==> src/rtl/uart_frame_tx_if.sv <==
// uart_frame_tx_if
//   Byte stream from the frame serializer into the UART transmitter.
//   Signals:
//     din    [7:0]  byte from upstream serializer
//     dvalid        one-cycle strobe, din valid this cycle
//   Modports:
//     master  upstream side (drives din/dvalid)
//     slave   uart_frame_tx side (samples din/dvalid)
interface uart_frame_tx_if;
    logic [7:0] din;
    logic       dvalid;

    modport master (output din, output dvalid);
    modport slave  (input  din, input  dvalid);
endinterface

==> src/rtl/uart_frame_tx.sv <==
// uart_frame_tx
//   Buffers bytes from the frame serializer in a small FIFO and sends each one
//   as a UART 8N1 character on txd, LSB first. Bytes arriving while the FIFO is
//   full are dropped and recorded in a sticky overflow flag.
//   Ports:
//     clk        system clock, rising edge
//     rst_n      asynchronous active-low reset
//     byte_in    slave side of uart_frame_tx_if (din, dvalid)
//     ovf_clr    synchronous clear of overflow
//     txd        UART serial line, idle high (registered)
//     busy       FIFO non-empty or a character on the line
//     fifo_full  FIFO holds 2**FIFO_AW bytes
//     overflow   sticky: a byte was dropped because the FIFO was full
module uart_frame_tx #(
    parameter int CLKS_PER_BIT = 434,
    parameter int FIFO_AW      = 3
) (
    input  logic            clk,
    input  logic            rst_n,
    uart_frame_tx_if.slave  byte_in,
    input  logic            ovf_clr,
    output logic            txd,
    output logic            busy,
    output logic            fifo_full,
    output logic            overflow
);
    localparam int BW = (CLKS_PER_BIT > 2) ? $clog2(CLKS_PER_BIT) : 1;
    localparam logic [BW-1:0]    BAUD_LAST = BW'(CLKS_PER_BIT - 1);
    localparam logic [FIFO_AW:0] DEPTH     = {1'b1, {FIFO_AW{1'b0}}};

    typedef enum logic [1:0] {IDLE, START, DATA, STOP} state_t;

    state_t               state, state_nx;
    logic [BW-1:0]        baud, baud_nx;
    logic [2:0]           bit_idx, bit_idx_nx;
    logic [7:0]           sh, sh_nx;
    logic                 txd_nx;

    logic [7:0]           mem [0:(1 << FIFO_AW) - 1];
    logic [FIFO_AW-1:0]   wr_ptr, rd_ptr;
    logic [FIFO_AW:0]     count;
    logic                 push, pop, drop;

    // Fullness is judged on the pre-edge count, so a pop in the same cycle
    // never makes room for an incoming byte.
    assign fifo_full = (count == DEPTH);
    assign push      = byte_in.dvalid && !fifo_full;
    assign drop      = byte_in.dvalid &&  fifo_full;
    assign pop       = (state == IDLE) && (count != '0);
    assign busy      = (state != IDLE) || (count != '0);

    // FIFO storage: data only, never reset
    always_ff @(posedge clk) begin
        if (push)
            mem[wr_ptr] <= byte_in.din;
    end

    // FIFO control and overflow flag
    always_ff @(posedge clk or negedge rst_n) begin
        if (!rst_n) begin
            wr_ptr   <= '0;
            rd_ptr   <= '0;
            count    <= '0;
            overflow <= 1'b0;
        end else begin
            if (push) wr_ptr <= wr_ptr + 1'b1;
            if (pop)  rd_ptr <= rd_ptr + 1'b1;
            case ({push, pop})
                2'b10:   count <= count + 1'b1;
                2'b01:   count <= count - 1'b1;
                default: count <= count;
            endcase
            // a drop in the same cycle wins over the clear
            if (drop)
                overflow <= 1'b1;
            else if (ovf_clr)
                overflow <= 1'b0;
        end
    end

    // Transmitter state register
    always_ff @(posedge clk or negedge rst_n) begin
        if (!rst_n) begin
            state   <= IDLE;
            baud    <= '0;
            bit_idx <= '0;
            txd     <= 1'b1;
        end else begin
            state   <= state_nx;
            baud    <= baud_nx;
            bit_idx <= bit_idx_nx;
            txd     <= txd_nx;
        end
    end

    always_ff @(posedge clk) begin
        sh <= sh_nx;
    end

    // Transmitter next-state logic; txd_nx is the value the line takes next
    always_comb begin
        state_nx   = state;
        baud_nx    = baud;
        bit_idx_nx = bit_idx;
        sh_nx      = sh;
        txd_nx     = txd;
        case (state)
            IDLE: begin
                txd_nx     = 1'b1;
                baud_nx    = '0;
                bit_idx_nx = '0;
                if (pop) begin
                    sh_nx    = mem[rd_ptr];
                    txd_nx   = 1'b0;
                    state_nx = START;
                end
            end
            START: begin
                if (baud == BAUD_LAST) begin
                    baud_nx  = '0;
                    txd_nx   = sh[0];
                    state_nx = DATA;
                end else begin
                    baud_nx = baud + 1'b1;
                end
            end
            DATA: begin
                if (baud == BAUD_LAST) begin
                    baud_nx = '0;
                    if (bit_idx == 3'd7) begin
                        txd_nx   = 1'b1;
                        state_nx = STOP;
                    end else begin
                        // shift first, so the next bit to send is sh[1] now
                        sh_nx      = {1'b0, sh[7:1]};
                        txd_nx     = sh[1];
                        bit_idx_nx = bit_idx + 1'b1;
                    end
                end else begin
                    baud_nx = baud + 1'b1;
                end
            end
            STOP: begin
                if (baud == BAUD_LAST) begin
                    baud_nx  = '0;
                    state_nx = IDLE;
                end else begin
                    baud_nx = baud + 1'b1;
                end
            end
            default: state_nx = IDLE;
        endcase
    end
endmodule
==> src/flat_wrapper.sv <==
// flat-port wrapper written by rule: the top's interface ports become plain ports
module uart_frame_tx_flat 
#(
    parameter int CLKS_PER_BIT = 434,
    parameter int FIFO_AW      = 3
)
  (clk, rst_n, ovf_clr, txd, busy, fifo_full, overflow, byte_in_din, byte_in_dvalid);
  uart_frame_tx_if byte_in_i ();
  input  logic clk;
  input  logic rst_n;
  input  logic ovf_clr;
  output logic txd;
  output logic busy;
  output logic fifo_full;
  output logic overflow;
  input wire logic [$bits(byte_in_i.din)-1:0] byte_in_din;
  input wire logic [$bits(byte_in_i.dvalid)-1:0] byte_in_dvalid;
  assign byte_in_i.din = byte_in_din;
  assign byte_in_i.dvalid = byte_in_dvalid;
  uart_frame_tx #(.CLKS_PER_BIT(CLKS_PER_BIT), .FIFO_AW(FIFO_AW)) u_core (.clk(clk), .rst_n(rst_n), .byte_in(byte_in_i), .ovf_clr(ovf_clr), .txd(txd), .busy(busy), .fifo_full(fifo_full), .overflow(overflow));
endmodule
==> config.mk <==
export PLATFORM = ihp-sg13g2
export DESIGN_NAME = uart_frame_tx_flat
export DESIGN_NICKNAME = d
export VERILOG_FILES = /design/src/rtl/uart_frame_tx_if.sv /design/src/rtl/uart_frame_tx.sv /design/src/flat_wrapper.sv
export SDC_FILE = /design/constraint.sdc
export NUM_CORES = 1
export LEC_CHECK = 0
export BUFFER_PORTS_ARGS = -buffer_cell sg13g2_buf_4
export CAP_MARGIN = 10
export CORE_ASPECT_RATIO = 1.75
export CORE_MARGIN = 25
export CORE_UTILIZATION = 58
export CTS_CLUSTER_DIAMETER = 40
export DETAILED_ROUTE_END_ITERATION = 8
export MAX_ROUTING_LAYER = Metal4
export PLACE_DENSITY = 0.78
export SETUP_SLACK_MARGIN = 0.4
export SYNTH_ARGS = -nofsm -noshare
export SYNTH_HDL_FRONTEND = slang
export SYNTH_SLANG_ARGS = --single-unit
==> constraint.sdc <==
create_clock -name clk -period 2.95 [get_ports clk]
set_clock_uncertainty 0.1 [all_clocks]
set_input_delay 0.1475 -clock clk [delete_from_list [all_inputs] [get_ports clk]]
set_output_delay 0.1475 -clock clk [all_outputs]
set_load 0.005 [all_outputs]
==> ihp-sg13g2_excerpts/config.mk <==
# Some lines of ihp-sg13g2/config.mk
# A value set with ?= is a default, which the design's own settings replace.
export DONT_USE_CELLS += \
sg13g2_lgcp_1 \
sg13g2_sighold \
sg13g2_slgcp_1 \
sg13g2_dfrbp_2
export IO_PLACER_V ?= Metal2
export IO_PLACER_H ?= Metal3
export CORE_MARGIN ?= 17.5
export PLACE_DENSITY ?= 0.65
export MIN_ROUTING_LAYER    ?= Metal2
export MAX_ROUTING_LAYER    ?= Metal5
==> ihp-sg13g2_excerpts/tech.lef <==
# Some lines of ihp-sg13g2/lef/sg13g2_tech.lef
LAYER Metal1
  TYPE ROUTING ;
  DIRECTION HORIZONTAL ;
  PITCH 0.42 ;
  WIDTH 0.16 ;
END Metal1
LAYER Metal2
  TYPE ROUTING ;
  DIRECTION VERTICAL ;
  PITCH 0.48 ;
  WIDTH 0.20 ;
END Metal2
LAYER Metal3
  TYPE ROUTING ;
  DIRECTION HORIZONTAL ;
  PITCH 0.42 ;
  WIDTH 0.20 ;
END Metal3
LAYER Metal4
  TYPE ROUTING ;
  DIRECTION VERTICAL ;
  PITCH 0.48 ;
  WIDTH 0.20 ;
END Metal4
LAYER Metal5
  TYPE ROUTING ;
  DIRECTION HORIZONTAL ;
  PITCH 0.42 ;
  WIDTH 0.20 ;
END Metal5
# Some lines of ihp-sg13g2/lef/sg13g2_stdcell.lef
SITE CoreSite
  CLASS CORE ;
  SIZE 0.48 BY 3.78 ;
END CoreSite
==> ihp-sg13g2_excerpts/setRC.tcl <==
# Some lines of ihp-sg13g2/setRC.tcl
# Resistance in kohm and capacitance in pF, per um of wire. Final timing uses extracted values instead.
set_layer_rc -layer Metal2 -resistance 2.53519E-03 -capacitance 1.69121E-04
set_layer_rc -layer Metal3 -resistance 1.54329E-03 -capacitance 1.82832E-04
set_layer_rc -layer Metal4 -resistance 6.31424E-04 -capacitance 1.66454E-04
set_layer_rc -layer Metal5 -resistance 6.84051E-04 -capacitance 8.57431E-05
set_wire_rc -signal -resistance 2.07259E-03 -capacitance 1.73072E-04
set_wire_rc -clock -resistance 2.48603E-03 -capacitance 1.44812E-04
==> ihp-sg13g2_excerpts/cells.lib <==
/* Parts of the Liberty data used for synthesis and timing (excerpt, values as in the source).
   Cells: for some kinds of gate, the type with the most total area after synthesis (run 1). Some
   cells of the worst setup path after synthesis (run 1) are included. Delay tables are given for
   some arcs of that path. Further tables are examples, with their first few index points only.
   Everything else is left out. */
/* ihp-sg13g2/lib/sg13g2_stdcell_typ_1p20V_25C.lib */
library (sg13g2_stdcell_typ_1p20V_25C) {
  delay_model : table_lookup;
  capacitive_load_unit (1,pf);
  leakage_power_unit : "1pW";
  time_unit : "1ns";
  voltage_unit : "1V";
  nom_temperature : 25;
  nom_voltage : 1.2;
  operating_conditions (sg13g2_stdcell_typ_1p20V_25C) {
    process : 1;
    temperature : 25;
    voltage : 1.2;
  }
  lu_table_template (TIMING_DELAY_7x7ds1) {
    variable_1 : input_net_transition;
    variable_2 : total_output_net_capacitance;
  }
  power_lut_template (passive_POWER_7x1ds1) {
    variable_1 : input_transition_time;
  }
  cell (sg13g2_buf_4) {
    area : 14.5152;
    cell_leakage_power : 337.354;
    pin (X) {
      direction : "output";
      function : "A";
    }
    pin (A) {
      direction : "input";
      capacitance : 0.00370215;
      rise_capacitance : 0.0038592;
      fall_capacitance : 0.00354511;
    }
  }
  cell (sg13g2_dfrbpq_1) {
    area : 48.9888;
    cell_leakage_power : 510.516;
    pin (Q) {
      direction : "output";
      function : "IQ";
      timing () {
        related_pin : "CLK";
        timing_sense : non_unate;
        timing_type : rising_edge;
        cell_rise (TIMING_DELAY_7x7ds1) {
          index_1 ("0.0186, 0.0966, 0.174, 0.3294, 0.6408, 1.263, 2.5074");
          index_2 ("0.001, 0.0234, 0.039, 0.0648, 0.108, 0.18, 0.3");
          values ( \
            "0.156312, 0.221556, 0.264872, 0.336742, 0.456284, 0.655461, 0.98727", \
            "0.193883, 0.259702, 0.303134, 0.374646, 0.494267, 0.693571, 1.02603", \
            "0.219552, 0.28525, 0.328671, 0.400172, 0.519756, 0.718981, 1.05283", \
            "0.258003, 0.323679, 0.367198, 0.438686, 0.558207, 0.75734, 1.0894", \
            "0.313349, 0.378983, 0.422406, 0.494019, 0.613563, 0.812697, 1.14462", \
            "0.389671, 0.455303, 0.498808, 0.570266, 0.689911, 0.889149, 1.22102", \
            "0.492522, 0.55849, 0.601935, 0.673454, 0.793027, 0.992345, 1.32417" \
          );
        }
      }
    }
    pin (CLK) {
      direction : "input";
      capacitance : 0.00276968;
      rise_capacitance : 0.00296935;
      fall_capacitance : 0.00253673;
      internal_power () {
        rise_power (passive_POWER_7x1ds1) {
          index_1 ("0.0186, 0.0966");
          values ( \
            "0.0110468, 0.0106605" \
          );
        }
      }
    }
    pin (D) {
      direction : "input";
      capacitance : 0.00141962;
      rise_capacitance : 0.00140953;
      fall_capacitance : 0.00142972;
    }
    pin (RESET_B) {
      direction : "input";
      capacitance : 0.00508666;
      rise_capacitance : 0.00509659;
      fall_capacitance : 0.00507838;
    }
    ff (IQ,IQN) {
      clear : "RESET_B'";
      clocked_on : "CLK";
      next_state : "D";
    }
  }
  cell (sg13g2_mux2_1) {
    area : 18.144;
    cell_leakage_power : 246.339;
    pin (X) {
      direction : "output";
      function : "(!S*A0)+(S*A1)";
    }
    pin (A0) {
      direction : "input";
      capacitance : 0.00278055;
      rise_capacitance : 0.00282301;
      fall_capacitance : 0.00273808;
    }
    pin (A1) {
      direction : "input";
      capacitance : 0.00288461;
      rise_capacitance : 0.0029269;
      fall_capacitance : 0.00284232;
    }
    pin (S) {
      direction : "input";
      capacitance : 0.00505031;
      rise_capacitance : 0.00509659;
      fall_capacitance : 0.00500403;
    }
  }
  cell (sg13g2_mux4_1) {
    area : 38.1024;
    pin (X) {
      direction : "output";
      function : "(A0*(!S0*!S1))+(A1*(S0*!S1))+(A2*(!S0*S1))+(A3*(S0*S1))";
      timing () {
        related_pin : "A3";
        timing_sense : positive_unate;
        timing_type : combinational;
        cell_fall (TIMING_DELAY_7x7ds1) {
          index_1 ("0.0186, 0.0966, 0.174, 0.3294, 0.6408, 1.263, 2.5074");
          index_2 ("0.001, 0.0234, 0.039, 0.0648, 0.108, 0.18, 0.3");
          values ( \
            "0.171646, 0.252591, 0.292632, 0.35304, 0.450289, 0.609899, 0.875172", \
            "0.202228, 0.283032, 0.323331, 0.383775, 0.480932, 0.640871, 0.905893", \
            "0.227146, 0.308496, 0.348614, 0.409296, 0.506531, 0.666243, 0.931639", \
            "0.267934, 0.351823, 0.392339, 0.453465, 0.551104, 0.710953, 0.976282", \
            "0.329568, 0.418673, 0.460433, 0.522594, 0.620875, 0.781179, 1.04643", \
            "0.412592, 0.512076, 0.556659, 0.621203, 0.719968, 0.880527, 1.14614", \
            "0.519973, 0.63789, 0.687234, 0.755539, 0.857572, 1.0203, 1.2863" \
          );
        }
      }
    }
    pin (A0) {
      direction : "input";
      capacitance : 0.0027824;
      rise_capacitance : 0.00282588;
      fall_capacitance : 0.00273892;
    }
    pin (A1) {
      direction : "input";
      capacitance : 0.00275974;
      rise_capacitance : 0.00280055;
      fall_capacitance : 0.00271894;
    }
    pin (A2) {
      direction : "input";
      capacitance : 0.00278105;
      rise_capacitance : 0.0028228;
      fall_capacitance : 0.0027393;
    }
    pin (A3) {
      direction : "input";
      capacitance : 0.00284281;
      rise_capacitance : 0.00288339;
      fall_capacitance : 0.00280222;
    }
    pin (S0) {
      direction : "input";
      capacitance : 0.00824878;
      rise_capacitance : 0.00983066;
      fall_capacitance : 0.0066669;
    }
    pin (S1) {
      direction : "input";
      capacitance : 0.00501805;
      rise_capacitance : 0.0050733;
      fall_capacitance : 0.0049628;
    }
  }
  cell (sg13g2_xnor2_1) {
    area : 14.5152;
    cell_leakage_power : 194.767;
    pin (Y) {
      direction : "output";
      function : "!(A^B)";
    }
    pin (A) {
      direction : "input";
      capacitance : 0.00562179;
      rise_capacitance : 0.00565498;
      fall_capacitance : 0.0055886;
    }
    pin (B) {
      direction : "input";
      capacitance : 0.00508831;
      rise_capacitance : 0.00510961;
      fall_capacitance : 0.00506701;
    }
  }
}
* The excerpt's cells in the synthesized netlist (run 1) *
instances and area
  cell type                      number  total area (µm²)
  dfrbpq_1                       98      4800.9
  mux2_1                         97      1760.0
  mux4_1                         8       304.8
  buf_4                          12      174.2
  xnor2_1                        11      159.7
  types not in the excerpt (27)  166     1507.7
  all cells                      392     8707.2

* Worst setup path after synthesis (run 1), arc by arc *
Ideal clock, no wire load.

launch
  kind = register -> register
  clock arrival at the launching flip-flop = 0.0000 ns

arcs
  cell type  timing arc  edges         input transition (ns)  output load (pF)  arc delay (ns)
  dfrbpq_1   CLK -> Q    rise -> rise  0.0000                 0.0069            0.1644
  buf_1      A -> X      rise -> rise  0.0397                 0.0510            0.2014
  mux2_1     S -> X      rise -> fall  0.2150                 0.0028            0.2066
  mux4_1     A3 -> X     fall -> fall  0.0348                 0.0028            0.1847
  mux2_1     A1 -> X     fall -> fall  0.0393                 0.0027            0.1112
  mux2_1     A0 -> X     fall -> fall  0.0349                 0.0014            0.1052

end of the path
  arrival = 0.9736 ns
  data required time = 2.7282 ns
  path slack = 1.7546 ns

==> results of run 1 <==
[synth_stat cells (2+ instances only)]
cell,number
dfrbpq_1,98
and3_1,2
buf_2,5
or3_1,3
o21ai_1,14
buf_4,12
nor2_1,17
nor3_2,2
mux4_1,8
nor2b_1,11
and2_1,4
xor2_1,6
nand4_1,2
or2_1,3
inv_1,12
buf_1,19
nor4_2,3
a21oi_1,12
nor3_1,9
mux2_1,97
xnor2_1,11
nand2b_1,5
a22oi_1,2
nand3_1,11
nand2_1,17
[how the worst min path moves through the flow]
| stage | startpoint | to | depth (start not counted) |
|---|---|---|---|
| global placement | u_core.txd | u_core.txd | 2 |
| CTS | u_core.txd | u_core.txd | 2 |
| global route | u_core.txd | u_core.txd | 2 |
| detailed placement | u_core.wr_ptr[0] | u_core.wr_ptr[0] | 1 |
| finish | u_core.txd | u_core.txd | 2 |
| floorplan | rst_n | u_core.baud[0] | 0 |
[final cells by class]
cell class / instances / share of cell area
Inverter: 12 / 0.00640
Clock inverter: 14 / 0.00747
Timing Repair Buffer: 45 / 0.0525
Sequential cell: 98 / 0.471
Tie cell: 72 / 0.0512
Clock buffer: 17 / 0.0734
Multi-Input combinational cell: 244 / 0.338
[cells by family after synthesis]
group,count (synthesis),synth area share
xor gates and xnor gates,17,0.0283
and+or+nand+nor,92,0.0984
DFF,98,0.551
buffers and inverters,49,0.0513
AOI/OAI and AO/OA,30,0.0327
muxes,105,0.237
other,1,0.000834
[per-layer routing]
layer | track usage | vias to the layer above
Metal1 | - | 1580
Metal2 | 0.182 | 1341
Metal3 | 0.0828 | 64
Metal4 | 0.000152 | 0
Metal5 | - | -
[sequential cells by signal, indices dropped and copies added, names as in the netlist]
signal,cells
u_core.mem,64
u_core.sh,8
u_core.baud,9
u_core.count,4
u_core.txd,1
u_core.bit_idx,3
u_core.wr_ptr,3
u_core.state,2
u_core.overflow,1
u_core.rd_ptr,3
[critical path, stage by stage]
cell,delay [ps]
dlygate4sd3_1,350
buf_4,110
inv_1,60
or3_1,200
nor3_1,800
mux2_1,320
[stage by stage]
stage | hold slack (ps) | util | std cells
after global routing | 214 | 0.697 | 502
after global placement | 181 | 0.629 | 460
after CTS | 195 | 0.697 | 502
after floorplan | 145 | - | 463
after detailed placement | 186 | 0.629 | 460
final | 195 | 0.697 | 502
[timing repair]
item                      CTS  global route
hold buffers               11             0
setup buffers               0             0
hold endpoints to repair   73             0
[power by group]
group,switching [uW],internal (uW)
registers,178,2460
clock network,392,825
logic,281,498
==> results by group, run 1 <==
Run status
  • Outcome: complete, but fails checks
  • Violated checks: max-fanout violations

STA
  • Final min period: roughly 1900 ps
  • Final Max Slew Viols: 0
  • Relative slew slack: 0.586
  • Max-fanout violation count: 1
  • Max Freq: around 520 MHz
  • Setup TNS: 0 ps
  • Final Hold Viols: 0
  • RSZ-0062 raised after global routing: no
  • Final setup violation count: 0
  • Period Utilization, post-route: 0.648
  • Post-route setup slack: 1040 ps
  • Pin slew with the least headroom to its limit: slightly above 1000 ps

Clock network
  • Clock buffer depth: 2
  • CTS Sinks: between 90 and 100
  • Worst-skew pair later-pin latency: approximately 300 ps
  • Post-CTS Resized: 0
  • CTS tree: built
  • CTS root buf: buf_8
  • Worst-path clk slew: roughly 30 ps
  • H-tree levels: 4
  • Clock buffer count from CTS: 17

Synthesis
  • Synth Flop Type: dfrbpq_1
  • Biggest area consumer among synthesized cells: dfrbpq_1
  • Top cells by area, synth: dfrbpq_1 55%, mux2_1 20%, mux4_1 3.5%
  • Post-Syn Instances: 392
  • Sequential fraction of the synthesis area: 0.551
  • Synthesis Warnings: 1
  • Register bit total from synthesis: around 100
  • Synth top area share: 0.551
  • Netlist cell types: 32
  • Avg Inst Size Synth: between 20 and 25 sq um
  • Synth Cell Area: ~0.0087 sq mm

Layout
  • Register area: roughly 0.0048 sq mm
  • Filler Cell Count: around 630
  • Ant diodes: 0
  • Cell area after layout: roughly 0.01 sq mm
  • Final nets: roughly 500
  • Area occupied by multi-input gates: about 0.0035 sq mm
  • Most frequent cells in the layout: 98 x dfrbpq_1, 97 x mux2_1, 72 x tiehi
  • Share of layout cells above drive strength 1: 0.0757
  • Syn-to-layout area delta: 17.2%
  • Most common cell after layout, fill and taps aside: dfrbpq_1

Critical path
  • Crit start category: input pin
  • FF-to-FF Start: u_core.count[3]
  • Worst Setup SP: byte_in_dvalid
  • Reg-to-reg endpoint: u_core.mem[2][7]
  • Worst Setup EP: u_core.mem[2][7]
  • R2r setup slk: 1040 ps
  • Setup Crit Path Kind: input pin to register
  • CP endpoint kind: register
  • Reg2Reg Depth: 5
  • Crit Path Max Fanout: 8
  • CP required: ~3000 ps
  • WP data arrival: 1980 ps

Detailed routing
  • Wire per inst: between 20 and 30 um
  • Drt total wl: 12900 um
  • Metal3 routed WL: 4690 um
  • Metal2 WL: about 8000 um
  • DR top layer: Metal4
  • Metal4 routed WL: ~430 um
  • Via count: between 2000 and 3000
  • Pre-antenna DRT Iters: 4
  • Vias per inst: between 5 and 6
  • 1st-iter DRT viols: ~200
  • Post-route ant nets: 0
  • # DRC: 0

Place
  • Pre-CTS WS: between 1000 and 1500 ps
  • Hpwl dp: roughly 9500 um
  • Routability cong.: just under 0.6
  • Placed Area: just over 0.009 sq mm
  • Port Buffers: 15

Pwr
  • Final Total Pwr: approximately 4600 uW
  • Pwr Density: approximately 450 mW/mm^2
  • VDD IR max: between 4 and 5 mV
  • LEAKAGE: roughly 0.35 uW

Global route
  • GRT Total Usage: 0.0880
  • Global-route wire length before repair: approximately 21000 um
  • Largest net degree at the start of global routing: 17
  • Initial antenna violation count: 0
  • Vias in the first global route: between 3000 and 4000
  • GR Overflow Total: 0

Flow run
  • Max-cap violations: 0

Floorplanning
  • Die width: ~140 um
  • # Taps: 0
  • DIE AREA: between 0.03 and 0.04 sq mm
  • Starting density of the core: 0.595
  • Die Y-Extent: roughly 210 um
  • Area of the core: ~0.015 sq mm
  • IO Count: 16
  • FP Rows: 42

Min path
  • Hold Crit Class: register to register
No activity file was read; power rests on OpenSTA's default activity.
==> run 2: changes to the inputs <==
==> constraint.sdc (replaced) <==
create_clock -name clk -period 1.85 [get_ports clk]
set_clock_uncertainty 0.1 [all_clocks]
set_input_delay 0.0925 -clock clk [delete_from_list [all_inputs] [get_ports clk]]
set_output_delay 0.0925 -clock clk [all_outputs]
set_load 0.005 [all_outputs]
==> results by group, run 2 (same netlist as run 1, synthesis figures left out) <==
Floorplanning
  • Area of the core: roughly 0.015 sq mm
  • Starting density of the core: 0.595
  • IO Count: 16
  • FP Rows: 42
  • Die Y-Extent: between 200 and 250 um
  • # Taps: 0
  • Die width: around 140 um
  • DIE AREA: ~0.030 sq mm

Run status
  • Violated checks: max-fanout violations
  • Outcome: complete, but fails checks

Clock network
  • Clock buffer count from CTS: 17
  • CTS Sinks: 98
  • Clock buffer depth: 2
  • H-tree levels: 4
  • CTS root buf: buf_8
  • Worst-skew pair later-pin latency: roughly 300 ps
  • CTS tree: built
  • Worst-path clk slew: about 30 ps

Critical path
  • Worst Setup SP: u_core.count[3]
  • CP required: slightly below 2000 ps
  • Reg2Reg Depth: 5
  • Crit start category: register
  • Setup Crit Path Kind: register to register
  • CP endpoint kind: register
  • R2r setup slk: between 500 and 600 ps
  • Crit Path Max Fanout: 5
  • FF-to-FF Start: u_core.count[3]
  • WP data arrival: around 1400 ps
  • Reg-to-reg endpoint: u_core.overflow
  • Worst Setup EP: u_core.overflow

STA
  • Final min period: between 1000 and 1500 ps
  • Final setup violation count: 0
  • Setup TNS: 0 ps
  • Max Freq: between 700 and 800 MHz
  • Final Max Slew Viols: 0
  • Post-route setup slack: approximately 510 ps
  • Max-fanout violation count: 1
  • Relative slew slack: 0.871
  • Pin slew with the least headroom to its limit: about 320 ps
  • RSZ-0062 raised after global routing: no
  • Period Utilization, post-route: 0.724
  • Final Hold Viols: 0

Detailed routing
  • Drt total wl: about 13000 um
  • Vias per inst: between 5 and 6
  • Via count: a little under 3000
  • Pre-antenna DRT Iters: 4
  • 1st-iter DRT viols: roughly 140
  • # DRC: 0
  • Wire per inst: around 26 um
  • Post-route ant nets: 0

Flow run
  • Max-cap violations: 0

Pwr
  • LEAKAGE: between 0.3 and 0.4 uW
  • VDD IR max: between 6 and 7 mV
  • Pwr Density: 717 mW/mm^2
  • Final Total Pwr: ~7400 uW

Global route
  • GR Overflow Total: 0
  • Vias in the first global route: between 3000 and 4000
  • Largest net degree at the start of global routing: 17
  • GRT Total Usage: 0.0898
  • Global-route wire length before repair: ~21000 um
  • Initial antenna violation count: 0

Place
  • Routability cong.: approximately 0.59
  • Placed Instances: 465
  • Placed Area: 0.00924 sq mm
  • Pre-CTS WS: 248 ps
  • Port Buffers: 15
  • Hpwl dp: ~9600 um

Layout
  • Syn-to-layout area delta: 18.9%
  • Share of layout cells above drive strength 1: 0.103
  • Ant diodes: 0
  • Layout Cells excl Fill: roughly 500
  • Biggest register: u_core.mem
  • Most frequent cells in the layout: 97 x mux2_1, 97 x dfrbpq_1, 72 x tiehi
  • Final nets: roughly 500
  • Max reg flops: 64
  • Cell area after layout: 0.0104 sq mm
  • Largest regs: u_core.mem x64, u_core.baud x9, u_core.sh x8

Min path
  • Hold Crit Class: register to register
-- run 2: changes by cell type in the layout (fill, tap and decap cells not counted), sizes merged --
cell / before / now
buf: 51 / 61
dlygate4sd3: 11 / 12
-- run 2: layer usage --
metal,track usage,wire length (um)
Metal5,-,0
Metal3,0.0874,4880
Metal4,0.00274,425
Metal2,0.180,7960
-- run 2: what timing repair did --
action	in CTS	in global routing
hold endpoints to repair	74	0
endpoints found under the setup margin	47	38
pin swaps	4	1
resized for setup	4	6
setup buffers	4	1
hold buffers	12	0
-- run 2: power by group --
part / switching [uW] / internal (uW)
Clock: 634 / 1320
Combinational: 458 / 805
Sequential: 289 / 3920
Total: 1380 / 6040
-- run 2: per-stage QoR --
| step | hold slack, ps | util |
|---|---|---|
| 2_1_floorplan | 89.5 | - |
| 3_3_place_gp | 183 | 0.631 |
| 3_5_place_dp | 190 | 0.631 |
| 4_1_cts | 198 | 0.706 |
| 5_1_grt | 213 | 0.708 |
| 6_report | 193 | 0.708 |
-- run 2: final cells by class --
| class | count | area [sq um] |
|---|---|---|
| Sequential cell | 98 | 4800 |
| Fill cell | 619 | 4280 |
| Multi-Input combinational cell | 244 | 3460 |
| Clock buffer | 17 | 749 |
| Timing Repair Buffer | 56 | 679 |
| Tie cell | 72 | 523 |
| Clock inverter | 14 | 76.2 |
| Inverter | 12 | 65.3 |
-- run 2: how the worst min path moves through the flow --
| stage | startpoint | end | slack [ps] | cells past startpoint |
|---|---|---|---|---|
| 2_1_floorplan | rst_n | u_core.baud[0] | 90 | 0 |
| 3_3_place_gp | u_core.txd | u_core.txd | 180 | 2 |
| 3_5_place_dp | u_core.txd | u_core.txd | 190 | 2 |
| 4_1_cts | u_core.txd | u_core.txd | 200 | 2 |
| 5_1_grt | u_core.wr_ptr[0] | u_core.wr_ptr[0] | 210 | 1 |
| 6_report | u_core.wr_ptr[0] | u_core.wr_ptr[0] | 190 | 1 |
-- run 2: worst max-delay path, stage by stage (launching register included) --
cell and delay, ps:
dfrbpq_1 220, inv_1 90, nor4_2 210, buf_1 140
a21o_1 110, dlygate4sd3_1 350
==> run 3: changes to the inputs <==
--- a/config.mk
+++ b/config.mk
@@ -9,7 +9,7 @@
 export CAP_MARGIN = 10
 export CORE_ASPECT_RATIO = 1.75
 export CORE_MARGIN = 25
-export CORE_UTILIZATION = 58
+export CORE_UTILIZATION = 55
 export CTS_CLUSTER_DIAMETER = 40
 export DETAILED_ROUTE_END_ITERATION = 8
 export MAX_ROUTING_LAYER = Metal4
==> constraint.sdc (replaced) <==
create_clock -name clk -period 1.2 [get_ports clk]
set_clock_uncertainty 0.1 [all_clocks]
set_input_delay 0.06 -clock clk [delete_from_list [all_inputs] [get_ports clk]]
set_output_delay 0.06 -clock clk [all_outputs]
set_load 0.005 [all_outputs]
==> results by group, run 3 (same netlist as run 1, synthesis figures left out) <==
Layout
  • Share of layout cells above drive strength 1: 0.226
  • Filler Cell Count: 580
  • Max reg flops: 64
  • Most frequent cells in the layout: 97 x mux2_1, 84 x dfrbpq_1, 72 x tiehi
  • Syn-to-layout area delta: 30.8%
  • Area occupied by multi-input gates: 0.00355 sq mm
  • Largest regs: u_core.mem x64, u_core.baud x9, u_core.sh x8
  • Register area: 0.00483 sq mm
  • Ant diodes: 0
  • Final nets: 571
  • Biggest register: u_core.mem
  • Most common cell after layout, fill and taps aside: mux2_1

Place
  • Pre-CTS WS: -14.1 ps
  • Port Buffers: 15
  • Routability cong.: between 0.5 and 0.6
  • Hpwl dp: ~10000 um

Global route
  • GR Overflow Total: 0
  • GR Util Metal3: 0.0811
  • Metal4 GRT Util: 0.00257
  • Vias in the first global route: about 3400
  • Grt peak-use layer: Metal2
  • Global-route wire length before repair: 23700 um
  • Initial antenna violation count: 0
  • Largest net degree at the start of global routing: 17
  • GRT Total Usage: 0.0926
  • GR Util Metal2: 0.197

Critical path
  • Reg-to-reg endpoint: u_core.count[0]
  • Crit start category: register
  • Worst-path cell chain: buf_8, nor4_2, buf_2, buf_1, nor2_2, xor2_1, xnor2_1
  • R2r setup slk: -50 ps
  • Worst path depth: 7
  • CP endpoint kind: register
  • Slowest stage delay, CP: roughly 200 ps
  • CP required: 1260 ps
  • Reg2Reg Depth: 7
  • WP data arrival: between 1000 and 1500 ps
  • Worst Setup SP: u_core.count[0]
  • Crit Path Max Fanout: 5
  • Slowest CP cell: dfrbpq_2
  • WP buf/inv: 3
  • Worst Setup EP: u_core.count[0]
  • FF-to-FF Start: u_core.count[0]
  • CP top delay family: buffers and inverters
  • Setup Crit Path Kind: register to register

Detailed routing
  • Vias per inst: 5.87
  • Metal3 routed WL: 5040 um
  • Wire per inst: ~27 um
  • 1st-iter DRT viols: 232
  • # DRC: 0
  • Metal2 WL: just over 9000 um
  • Drt total wl: roughly 15000 um
  • Via count: between 3000 and 4000
  • Metal4 routed WL: ~1100 um
  • Post-route ant nets: 0
  • Pre-antenna DRT Iters: 4

Floorplanning
  • Die Y-Extent: roughly 220 um
  • Starting density of the core: 0.567
  • Die width: roughly 150 um
  • DIE AREA: roughly 0.031 sq mm
  • # Taps: 0
  • IO Count: 16
  • FP Rows: 43
  • Area of the core: ~0.015 sq mm

STA
  • Max-fanout violation count: 1
  • Post-route setup slack: -53.7 ps
  • Final Max Slew Viols: 0
  • Pin slew with the least headroom to its limit: around 240 ps
  • Relative slew slack: 0.903
  • Final setup violation count: 6
  • Final min period: 1250 ps
  • RSZ-0062 raised after global routing: yes
  • Period Utilization, post-route: 1.04
  • Final Hold Viols: 0
  • Max Freq: roughly 800 MHz

Clock network
  • Clock buffer depth: 2
  • CTS tree: built
  • Worst-path clk slew: ~30 ps
  • Worst-skew pair later-pin latency: 300 ps
  • CTS Sinks: 98
  • H-tree levels: 4
  • Clock buffer count from CTS: 17
  • CTS root buf: buf_8

Pwr
  • Pwr Density: ~1000 mW/mm^2
  • LEAKAGE: about 0.36 uW
  • Final Total Pwr: between 10000 and 15000 uW
  • VDD IR max: around 21 mV

Run status
  • Outcome: complete, but fails checks
  • Violated checks: max-fanout violations, negative setup slack

Flow run
  • Max-cap violations: 0

Min path
  • Hold Crit Class: input pin to register
## run 3: how the worst min path moves through the flow
| stage | start | end | depth (start not counted) |
|---|---|---|---|
| after global placement | ovf_clr | u_core.overflow | 3 |
| after CTS | byte_in_dvalid | u_core.count[3] | 4 |
| after detailed placement | ovf_clr | u_core.overflow | 3 |
| final | byte_in_dvalid | u_core.count[3] | 4 |
| after floorplan | rst_n | u_core.baud[0] | 0 |
| after global routing | byte_in_dvalid | u_core.count[3] | 4 |
## run 3: final cells by class
| cell class | count | area share |
|---|---|---|
| Clock buffer | 17 | 0.0658 |
| Clock inverter | 14 | 0.00669 |
| Inverter | 12 | 0.00606 |
| Multi-Input combinational cell | 244 | 0.312 |
| Sequential cell | 98 | 0.424 |
| Tie cell | 72 | 0.0459 |
| Timing Repair Buffer | 114 | 0.140 |
## run 3: worst min-delay path: stages
cell,delay (ps)
buf_4,60
buf_1,100
nand4_1,70
a221oi_1,90
## run 3: timing repair
item	in CTS	in global routing
setup endpoints to repair	100	100
setup buffers	24	7
gates resized for setup	71	16
hold buffers	11	0
pin swaps	27	15
hold endpoints to repair	71	0
## run 3: stage by stage
stage          cell area [sq um]  std cells  setup TNS, ps  hold WS (ps)   util
6_report                   11400        571           -145          26.9  0.741
5_1_grt                    11400        571          -2230          50.9  0.741
4_1_cts                    11200        564              0         0.508  0.731
3_5_place_dp                9670        498          -24.9           159  0.629
3_3_place_gp                9670        498          -35.7           158  0.629
2_1_floorplan               9280        463              0          57.0      -
## run 3: metal layers
layer	up-vias	part of all wire
Metal5	-	0
Metal4	0	0.075
Metal3	119	0.33
Metal2	1514	0.59
Metal1	1719	-
## run 3: power by group
part / internal, uW / total (uW) / switching (uW)
registers: 6050 / 6520 / 466
logic: 1530 / 2360 / 830
clock network: 2030 / 3010 / 975
